$ cat config.mk
export PLATFORM = ihp-sg13g2
export DESIGN_NAME = rst_seq
export DESIGN_NICKNAME = d
export VERILOG_FILES = /design/src/rtl/rst_seq.sv
export SDC_FILE = /design/constraint.sdc
export NUM_CORES = 1
export LEC_CHECK = 0
export BUFFER_PORTS_ARGS = -buffer_cell sg13g2_buf_2
export CORE_AREA = 18 18 81 84
export CTS_CLUSTER_DIAMETER = 100
export DETAILED_ROUTE_END_ITERATION = 10
export DIE_AREA = 0 0 99 102
export GPL_ROUTABILITY_DRIVEN = 0
export HOLD_SLACK_MARGIN = 0.1
export PLACE_DENSITY_LB_ADDON = 0.05
export SYNTH_ARGS = -nofsm -noshare
export SYNTH_HDL_FRONTEND = slang
export SYNTH_SLANG_ARGS = --single-unit
$ cat constraint.sdc
create_clock -name clk -period 0.8 [get_ports clk]
set_input_delay 0.16 -clock clk [delete_from_list [all_inputs] [get_ports clk]]
set_output_delay 0.16 -clock clk [all_outputs]
set_load 0.01 [all_outputs]
$ cat src/rtl/rst_seq.sv
// Reset sequencer: synchronizes async reset requests, stretches reset, then releases
// channels in ascending order GAP cycles apart. done is high once every channel is released.
module rst_seq #(
    parameter int unsigned NUM_CH  = 4,
    parameter int unsigned NUM_REQ = 2,
    parameter int unsigned DEPTH   = 2,
    parameter int unsigned STRETCH = 16,
    parameter int unsigned GAP     = 8
) (
    input  logic               clk,
    input  logic               rst,
    input  logic [NUM_REQ-1:0] req_i,
    output logic [NUM_CH-1:0]  rst_out,
    output logic               done,
    output logic [NUM_REQ-1:0] cause
);

    localparam int unsigned CNT_MAX = (STRETCH > GAP) ? STRETCH : GAP;
    localparam int unsigned CNT_W   = $clog2(CNT_MAX + 1);

    typedef enum logic [1:0] {StHold, StStretch, StRelease, StRun} state_e;

    state_e                          state_q, state_d;
    logic [CNT_W-1:0]                cnt_q, cnt_d;
    logic [NUM_CH-1:0]               rst_out_q, rst_out_d;
    logic [NUM_REQ-1:0]              cause_q, cause_d;
    logic                            done_q, done_d;
    logic [DEPTH-1:0][NUM_REQ-1:0]   sync_q;
    logic [NUM_REQ-1:0]              req_sync;

    assign req_sync = sync_q[DEPTH-1];

    always_comb begin
        state_d   = state_q;
        cnt_d     = cnt_q;
        rst_out_d = rst_out_q;
        cause_d   = cause_q;
        case (state_q)
            StHold: begin
                rst_out_d = '1;
                cnt_d     = '0;
                cause_d   = cause_q | req_sync;
                if (req_sync == '0) begin
                    state_d = StStretch;
                end
            end
            StStretch: begin
                rst_out_d = '1;
                if (req_sync != '0) begin
                    state_d = StHold;
                    cnt_d   = '0;
                    cause_d = req_sync;
                end else if (cnt_q == CNT_W'(STRETCH - 1)) begin
                    state_d      = StRelease;
                    cnt_d        = '0;
                    rst_out_d[0] = 1'b0;
                end else begin
                    cnt_d = cnt_q + CNT_W'(1);
                end
            end
            StRelease: begin
                if (req_sync != '0) begin
                    state_d   = StHold;
                    cnt_d     = '0;
                    rst_out_d = '1;
                    cause_d   = req_sync;
                end else if (!rst_out_q[NUM_CH-1]) begin
                    state_d = StRun;
                    cnt_d   = '0;
                end else if (cnt_q == CNT_W'(GAP - 1)) begin
                    // Shifting ones upward clears the next channel, keeping release ascending.
                    rst_out_d = rst_out_q << 1;
                    cnt_d     = '0;
                end else begin
                    cnt_d = cnt_q + CNT_W'(1);
                end
            end
            StRun: begin
                rst_out_d = '0;
                cnt_d     = '0;
                if (req_sync != '0) begin
                    state_d   = StHold;
                    rst_out_d = '1;
                    cause_d   = req_sync;
                end
            end
            default: begin
                state_d   = StHold;
                cnt_d     = '0;
                rst_out_d = '1;
            end
        endcase
        done_d = (state_d == StRun);
    end

    always_ff @(posedge clk) begin
        if (rst) begin
            state_q   <= StStretch;
            cnt_q     <= '0;
            rst_out_q <= '1;
            cause_q   <= '0;
            done_q    <= 1'b0;
            sync_q    <= '0;
        end else begin
            state_q   <= state_d;
            cnt_q     <= cnt_d;
            rst_out_q <= rst_out_d;
            cause_q   <= cause_d;
            done_q    <= done_d;
            sync_q    <= {sync_q[DEPTH-2:0], req_i};
        end
    end

    assign rst_out = rst_out_q;
    assign done    = done_q;
    assign cause   = cause_q;

endmodule
After elaboration in Yosys (flattened, before gate mapping) --
Index checks and enable logic that the tools add are counted.
Storage, ports and cells: logic and storage cells 47, flip-flop bits (word level) 18, output and inout port bits 7, bits of input ports 4
Cells by class: add/subtract/negate cells 1, equal/unequal tests 9, multiplexer cells 22, bitwise operators 1, reduce and logical (&&, ||, !) cells 6
Operators by type and width (number):
- $mux W5 | 5
- $mux W4 | 4
- $pmux W4 S4 | 1
- $pmux W5 S3 | 1
- $mux W2 | 7
- $pmux W2 S4 | 1
- $eq A2 B2 Y1 const B | 3
- $ne A3 B3 Y1 const B | 2
- $add A5 B1 Y5 const B | 1
- $eq A5 B3 Y1 const B | 1
- $eq A5 B4 Y1 const B | 1
- $logic_not A2 Y1 | 2
- $pmux W2 S2 | 1
- $reduce_or A3 Y1 | 1
- $eq A2 B1 Y1 const B | 1
- $mux W1 | 2
- $ne A2 B1 Y1 const B | 1
- $or A2 B2 Y2 | 1
- $reduce_and A2 Y1 | 1
- $reduce_bool A2 Y1 | 1
- $reduce_or A2 Y1 | 1

Longest topological paths before layout --
Gate-level depths: netlist of run 1.
word-level depth 5, gate-level depth with buffers 4, depth with buffers taken out 4

Worst setup path after synthesis of run 1 --
No wires, ideal clock.
path kind register -> register, start point register cnt_q[0], end point register rst_out_q[0] (netlist: rst_out[0]), slack -0.070 ns, cell stages (with the launch flop) 5, arrival time 0.751 ns, clock period less this slack 0.870 ns, path buffers 0, setup time 0.119 ns, required time 0.681 ns, path through dfrbpq_1 nand3_1 nor3_1 o21ai_1 a21o_1
On the way: word-level cells in the longest chain between the ends 4, elaborated cells between the ends (all ways) 7, those cells by class eq/ne (3); mux (3); reduce/logical (1)
RTL lines:
- start, declared | line 24 | logic [CNT_W-1:0] cnt_q, cnt_d;
- start signal, assigned | line 106 | cnt_q <= cnt_d;
- $eq A5 B4 Y1 | line 53 | end else if (cnt_q == CNT_W'(STRETCH - 1)) begin
- $mux W1 | line 53
- $mux W1 | line 49 | if (req_sync != '0) begin
- $pmux W4 S4 | line 38 | case (state_q)
- end signal, assigned | line 107 | rst_out_q <= rst_out_d;
- end, declared | line 25 | logic [NUM_CH-1:0] rst_out_q, rst_out_d;
Parallel ways exist; a longest one is shown, timed or not. A chain may end at the register's enable or synchronous reset.

Worst setup path in the final report of run 1 --
start point register cnt_q[0], end point register cnt_q[3]
On the way: word-level cells in the longest chain between the ends 5, elaborated cells between the ends (all ways) 9, those cells by class add/sub (1); eq/ne (2); mux (6)
RTL lines:
- $add A5 B1 Y5 / $eq A5 B3 Y1 (equally long branches) | line 58, 75, 70
- $mux W5 | line 70 | end else if (cnt_q == CNT_W'(GAP - 1)) begin
- $mux W5 | line 67 | end else if (!rst_out_q[NUM_CH-1]) begin
- $mux W5 | line 62 | if (req_sync != '0) begin
- $pmux W5 S3 * | line 38
Every way passes the cells marked *; elsewhere a longest branch is shown, timed or not.

==> flow_summary.yaml, run 1 <==
run_status:
  outcome: "finished with violations"
  violations: "setup timing"
layout:
  final_core_util_pct: 47.8
  nNetsFinal: 134
  area_growth_pct: 35.7
  antennaDiodeCount: 0
  final_layout_size_suffix_gt1_share_pct: 26.0
clock_tree:
  cts_buffers: 5
  root_buffer: "buf_2"
  cts_tree: "built"
  cts.sinks: 18
  h-tree-depth: 2
  clk_latency_ns: 0.19
  clk_pin_slew_ns: 0.06
  max-clock-path-buffers: 2
sta:
  fin_ws_ns: -0.0305
  slew_headroom_pct: 94.4
  period_share_pct: 104
  hold_viol_final: 0
  finalMaxSlewViolations: 0
  finalSetupViolations: 7
  finalCriticalPeriod_ns: 0.830
  clock.fmax_mhz: 1200
  skew_ns: 0.00497
  worst_pin_slew_ns: 0.140
  fanout_violations: 0
  rsz0062_at_grt: "yes"
drt:
  metal2_length_um: 1260
  drc_errors: 0
  via_count: 641
  dr_wl_metal4_um: 33
  ant_nets: 0
  metal3_length_um: 938
  routed_wl_um: 2230
  drt_iter0_drc: 48
  wl_per_cell_um: 17.0
  via_per_inst: 4.89
  first_pass_iters: 5
yosys:
  ys_types: 21
  ys_seq_area_share_pct: 62.4
  synth-seq-cells: 18
  synth.most_common_cell: "dfrbpq_1"
  synth.top_cell.area_share_pct: 62.4
  netlist_area_sq_mm: 0.00141
  synth_area_leader_cell: "dfrbpq_1"
  yosys_warnings: 1
  synth_common_cells: "dfrbpq_1, o21ai_1, a21oi_1, nor2_1, nor2b_1"
  synth.avg_cell_area_sq_um: 18.8
  synth_ff_type: "dfrbpq_1"
  synthCells: 75
  synthTopCellsByArea: "dfrbpq_1, o21ai_1, a21oi_1"
power:
  clkPwrFrac_pct: 21.1
  p_leak_nw: 138
  p_per_area_mw_per_mm2: 864
  vdd_drop_max_mv: 5.10
  switchingPower_mw: 0.259
  pwr-share-comb_pct: 5.5
  pwr-share-seq_pct: 73.4
  p_int_mw: 1.40
  sw_frac_of_total_pct: 15.6
critical_path:
  rr_worst_depth: 5
  crit_path_start_kind: "register"
  crit_required_ns: 0.87
  end_kind: "register"
  arrival_ns: 0.90
  timing_worst_setup_path_type: "register to register"
  worst-path-max-fanout: 6
placed_design:
  post-place-ws_ns: -0.0121
  dp_hpwl_um: 1630
  port_buffers: 10
global_route:
  grt_pass1_wl_um: 3820
  grt_pass1_vias: 697
  grt_antenna_before_repair: 0
  grt_max_degree: 8
  globalRoute.totalOverflow: 0
  track_usage_pct: 3.59
hold_path:
  hold_depth: 3
  min_path_type: "primary input to register"
floorplanning:
  taps: 0
  rows: 17
  core-area_sq_mm: 0.00401
  die_h_um: 102
  ios: 11
  die-area_sq_mm: 0.0101
  die_w_um: 99
  initial_utilization_pct: 35.2
job:
  cap_violations: 0
[area by class of cell]
class	instances	area, sq um
Tie cell	18	131
Inverter	4	21.8
Clock inverter	2	10.9
Timing Repair Buffer	31	276
Multi-Input combinational cell	52	537
Clock buffer	6	52.6
Fill cell	245	2090
Sequential cell	18	889
[cell families after synthesis]
logic type             Yosys count  synth area share (%)
AO/OA/AOI/OAI                   19                  13.4
AND/OR/NAND/NOR                 31                  20.2
buffers and inverters            4                  1.54
flip-flops                      18                  62.4
other                            1                 0.513
XOR/XNOR                         2                  2.05
[timing repair]
item                                   in CTS  in global routing
setup endpoints to repair                  11                 11
setup buffers                               1                  1
endpoints found under the hold margin       0                  2
gates resized for setup                     2                  6
hold buffers                                0                  2
pin swaps                                   4                  9
[layout by cell type, fill, tap and decap left out, types with 3 or more instances in the layout]
master	count
dfrbpq_2	4
tiehi	18
dfrbpq_1	14
nor2b_1	4
nand2_1	5
buf_1	15
a21o_1	3
inv_1	6
o21ai_1	8
buf_2	19
a21oi_1	6
nor2_1	4
nor2_2	3
[sequential cells by signal (all words and copies together), names as in the netlist]
register,count
cnt_q,5
rst_out,4
cause,2
req_sync,2
state_q,2
sync_q,2
done,1
[worst paths after layout]
kind	start	to	slack [ns]
hold / removal	rst	req_sync[1]	0.24
setup / recovery	cnt_q[0]	cnt_q[3]	-0.03
setup reg to reg	cnt_q[0]	cnt_q[3]	-0.03
hold reg to reg	sync_q[1]	req_sync[1]	0.26
[through the flow]
| stage | instance area [sq um] | power, mW | TNS [ns] | hold slack [ns] | instances |
|---|---|---|---|---|---|
| after floorplan | 1560 | 1.28 | -0.230 | 0.213 | 92 |
| after global placement | 1780 | 1.31 | -0.0155 | 0.248 | 119 |
| after detailed placement | 1780 | 1.31 | -0.0375 | 0.249 | 119 |
| after CTS | 1860 | 1.66 | -0.281 | 0.104 | 128 |
| after global routing | 1920 | 1.73 | -0.801 | 0.254 | 131 |
| final | 1920 | 1.66 | -0.170 | 0.241 | 131 |
[worst max-delay path, cell delays in order, from the launching register on]
cell and delay [ns]:
dfrbpq_2 0.20, nand3_1 0.10, buf_4 0.11, buf_2 0.08, or3_2 0.16, a21oi_2 0.06
[metal layers]
| metal | track usage (%) | vias to the layer above | part of all wire, % |
|---|---|---|---|
| Metal4 | 0 | 0 | 1.5 |
| Metal2 | 9.03 | 270 | 57 |
| Metal3 | 5.65 | 9 | 42 |
| Metal1 | - | 362 | - |
| Metal5 | 0 | - | 0 |
[power groups by stage]
stage / clock network (mW) / registers (mW) / logic, mW
CTS: 0.367 / 1.21 / 0.0793
global placement: 0 / 1.23 / 0.0778
global route: 0.413 / 1.21 / 0.103
floorplan: 0 / 1.24 / 0.0382
finish: 0.350 / 1.22 / 0.0905
detailed placement: 0 / 1.23 / 0.0780
No activity file was read; power rests on OpenSTA's default activity.
==> run 2, diff against run 1 <==
CORE_AREA = 24 24 87 90   (was 18 18 81 84)
DIE_AREA = 0 0 111 114   (was 0 0 99 102)
==> run 2 against run 1 <==
Compared with the run above:
- global-route usage shrank 0.85 points
- the run now ends clean
- core utilization is 2.9 points higher
- hold slack worse by 0.011 ns
- die area up 25%
- largest power group unchanged
- design area grew 0.57%
- sequential cell count is the same
- total power is 0.68% lower
==> flow_summary.yaml, run 2 (same netlist as run 1, synthesis figures left out) <==
run_status:
  outcome: "completed"
global_route:
  track_usage_pct: 2.74
  grt_pass1_vias: 648
  grt_antenna_before_repair: 0
  grt_pass1_wl_um: 3610
  globalRoute.totalOverflow: 0
  grt_max_degree: 8
sta:
  hold_viol_final: 0
  finalSetupViolations: 0
  rsz0062_at_grt: "yes"
  fin_ws_ns: 0.000805
  slew_headroom_pct: 93.6
  finalMaxSlewViolations: 0
  skew_ns: 0.00419
  finalCriticalPeriod_ns: 0.799
  period_share_pct: 99.9
  fanout_violations: 0
  worst_pin_slew_ns: 0.159
  clock.fmax_mhz: 1250
floorplanning:
  die_w_um: 111
  core-area_sq_mm: 0.00380
  die_h_um: 114
  taps: 0
  initial_utilization_pct: 37.2
  ios: 11
  rows: 16
  die-area_sq_mm: 0.0127
critical_path:
  crit_buf_inv: 2
  arrival_ns: 0.87
  timing_worst_setup_path_type: "register to register"
  crit_family: "simple AND/OR/NAND/NOR gates"
  slowest_stage: "dfrbpq_1"
  crit_required_ns: 0.87
  worst-path-max-fanout: 6
  crit_path_start_kind: "register"
  end_kind: "register"
  cpPeakStageDelay_ns: 0.19
  worstPathCellList: "nand3_1 > buf_4 > buf_1 > or3_2 > a21oi_2"
placed_design:
  place_area_sq_mm: 0.00177
  port_buffers: 10
  dp_hpwl_um: 1670
  dp.cells: 118
  post-place-ws_ns: -0.0327
drt:
  metal3_length_um: 1040
  via_count: 631
  ant_nets: 0
  metal2_length_um: 1180
  first_pass_iters: 4
  drc_errors: 0
  wl_per_cell_um: 17.2
  via_per_inst: 4.78
  dr_wl_metal4_um: 56
  drt_iter0_drc: 50
  routed_wl_um: 2270
clock_tree:
  max-clock-path-buffers: 2
  cts_tree: "built"
  clk_pin_slew_ns: 0.05
  cts.sinks: 18
  cts_buffers: 5
  clk_latency_ns: 0.19
  root_buffer: "buf_2"
  h-tree-depth: 2
layout:
  regMostFlops: "cnt_q"
  nNetsFinal: 135
  final_area_sq_mm: 0.00193
  final_cells: 132
  final_core_util_pct: 50.7
  area_growth_pct: 36.5
  largest_reg_flops: 5
  final_cell_mix: "tiehi, buf_1, buf_2"
  final_layout_size_suffix_gt1_share_pct: 24.2
  antennaDiodeCount: 0
job:
  cap_violations: 0
hold_path:
  min_path_type: "primary input to register"
power:
  finalPower_mw: 1.65
  p_per_area_mw_per_mm2: 853
  vdd_drop_max_mv: 5.43
  p_leak_nw: 123
run 2: metrics by stage:
| step | setup TNS (ns) | hold slack, ns |
|---|---|---|
| final | 0 | 0.230 |
| after global routing | -0.520 | 0.233 |
| after CTS | -0.0125 | 0.220 |
| after detailed placement | -0.105 | 0.250 |
| after global placement | -0.0785 | 0.249 |
| after floorplan | -0.230 | 0.213 |
run 2: per-layer routing:
metal,vias to the layer above,GRT usage [%],share of wire (%)
Metal4,0,0,2.5
Metal3,13,4.66,46
Metal2,255,6.52,52
Metal5,-,0,0
Metal1,363,-,-
run 2: final cells by class:
cell class,instances,area (sq um)
tie cells,18,131
clock buffers,6,52.6
multi-input cells,52,544
clock inverters,2,10.9
repair buffers,32,279
flip-flops and latches,18,889
fillers,230,1870
inverters,4,21.8
run 2: worst register-to-register path, stage by stage (launching register included):
cell      delay (ns)
dfrbpq_1        0.19
nand3_1         0.08
buf_4           0.10
buf_1           0.08
or3_2           0.17
a21oi_2         0.06
run 2: repair_timing:
action / 4_1_cts / 5_1_grt
hold buffers: 2 / 0
pin swaps: 4 / 3
setup endpoints to repair: 8 / 10
gates resized for setup: 4 / 3
setup buffers: 3 / 1
hold endpoints to repair: 2 / 0
run 2: report_power, final:
group          switching [mW]  internal (mW)  total, mW
Clock                   0.198          0.145      0.343
Combinational          0.0440         0.0409     0.0848
Sequential            0.00851           1.21       1.22
Total                   0.250           1.40       1.65
run 2: worst paths after layout:
check	from	to	slack [ns]	cells past startpoint
max reg2reg	cnt_q[2]	cnt_q[3]	0.0008	5
min	rst	done	0.23	4
min reg2reg	sync_q[1]	req_sync[1]	0.27	1
max	cnt_q[2]	cnt_q[3]	0.0008	5
==> run 3, diff against run 2 <==
CTS_BUF_LIST = sg13g2_buf_8   (was unset)
REMOVE_ABC_BUFFERS = 1   (was unset)
==> run 3 against run 2 <==
Compared with the run above:
- the flow now finishes with violations (setup timing)
- total power increased by 22%
- first-iteration DRC count decreased by 40%
- critical path depth unchanged
- maximum frequency decreased by 0.57%
- global-route usage about the same
- largest cell class unchanged
- highest routed layer unchanged
- die area unchanged
- clock power increased by 100%
- hold slack got worse by 0.057 ns
- wire length decreased by 5.5%
- core utilization increased by 2.1 points
- sequential power about the same
==> flow_summary.yaml, run 3 (same netlist as run 1, synthesis figures left out) <==
clock_tree:
  max-clock-path-buffers: 2
  h-tree-depth: 2
  clk_latency_ns: 0.14
  cts_tree: "built"
  cts.sinks: 18
  root_buffer: "buf_8"
  clk_pin_slew_ns: 0.02
  cts_buffers: 5
sta:
  finalMaxSlewViolations: 0
  hold_ws_ns: 0.173
  hold_viol_final: 0
  slew_headroom_pct: 93.7
  fanout_violations: 0
  period_share_pct: 100
  finalCriticalPeriod_ns: 0.804
  rsz0062_at_grt: "yes"
  skew_ns: 0.000806
  setup_tns_ns: -0.00493
  worst_pin_slew_ns: 0.158
  fin_ws_ns: -0.00380
  clock.fmax_mhz: 1240
  finalSetupViolations: 2
hold_path:
  hold_depth: 2
  min_path_type: "primary input to register"
drt:
  dr_wl_metal4_um: 7
  via_per_inst: 4.71
  routed_wl_um: 2150
  drt_iter0_drc: 30
  first_pass_iters: 2
  wl_per_cell_um: 16.0
  metal3_length_um: 1030
  metal2_length_um: 1110
  drc_errors: 0
  via_count: 631
  ant_nets: 0
global_route:
  grt_pass1_vias: 682
  grt_antenna_before_repair: 0
  grt_pass1_wl_um: 3670
  grt_max_degree: 8
  globalRoute.totalOverflow: 0
  track_usage_pct: 2.78
floorplanning:
  die_h_um: 114
  rows: 16
  taps: 0
  core-area_sq_mm: 0.00380
  initial_utilization_pct: 37.2
  die-area_sq_mm: 0.0127
  ios: 11
  die_w_um: 111
critical_path:
  end_kind: "register"
  crit_required_ns: 0.82
  cpPeakStageDelay_ns: 0.18
  slowest_stage: "dfrbpq_1"
  crit_family: "compound AO/OA/AOI/OAI gates"
  crit_path_start_kind: "register"
  rr_worst_depth: 5
  crit_buf_inv: 1
  worstPathCellList: "nand3_1 > buf_4 > nor3_2 > a21o_1 > o21ai_1"
  cp.depth: 5
  timing_worst_setup_path_type: "register to register"
  worst-path-max-fanout: 6
  arrival_ns: 0.82
placed_design:
  dp_hpwl_um: 1710
  dp.cells: 125
  place_area_sq_mm: 0.00181
  port_buffers: 10
  post-place-ws_ns: -0.0502
layout:
  antennaDiodeCount: 0
  num-fill-cells: 233
  final_area_sq_mm: 0.00201
  area_growth_pct: 42.1
  final_layout_size_suffix_gt1_share_pct: 25.4
  final_cells: 134
  nNetsFinal: 138
  final_cell_mix: "buf_1, tiehi, dfrbpq_1"
  largest_reg_flops: 5
  regMostFlops: "cnt_q"
  final_core_util_pct: 52.8
  final_common_cell: "buf_1"
power:
  p_per_area_mw_per_mm2: 998
  finalPower_mw: 2.00
  p_leak_nw: 119
  vdd_drop_max_mv: 10.3
run_status:
  outcome: "finished with violations"
  violations: "setup timing"
job:
  cap_violations: 0
## run 3: cell count changes in the layout (fill, tap and decap cells not counted), sizes merged
cell	delta
dlygate4sd3	-2
buf	+4
## run 3: layout make-up
class / instances / area (sq um) / area share [%]
tie cells: 18 / 131 / 6.50
flip-flops and latches: 18 / 884 / 44.0
multi-input cells: 52 / 559 / 27.8
repair buffers: 35 / 285 / 14.2
inverters: 4 / 21.8 / 1.08
clock buffers: 5 / 118 / 5.87
clock inverters: 2 / 10.9 / 0.542
## run 3: worst paths after layout
kind	startpoint	endpoint	slack [ns]
setup reg to reg	cnt_q[1]	rst_out[2]	-0.004
setup / recovery	cnt_q[1]	rst_out[2]	-0.004
hold reg to reg	sync_q[0]	req_sync[0]	0.26
hold / removal	req_i[1]	sync_q[1]	0.17
## run 3: layer usage
layer | vias up | part of all wire (%) | global-route usage [%]
Metal2 | 259 | 52 | 6.44
Metal3 | 3 | 48 | 4.86
Metal4 | 0 | 0.33 | 0
Metal5 | - | 0 | 0
Metal1 | 369 | - | -
## run 3: power by group
group	internal, mW	total (mW)	switching (mW)
clock	0.466	0.691	0.224
combinational	0.0421	0.0901	0.0480
sequential	1.22	1.22	0.00726
## run 3: timing repair
action | CTS | global route
hold buffers | 0 | 0
pin swaps | 7 | 6
setup buffers | 3 | 1
gates resized for setup | 5 | 7
endpoints found under the setup margin | 7 | 11
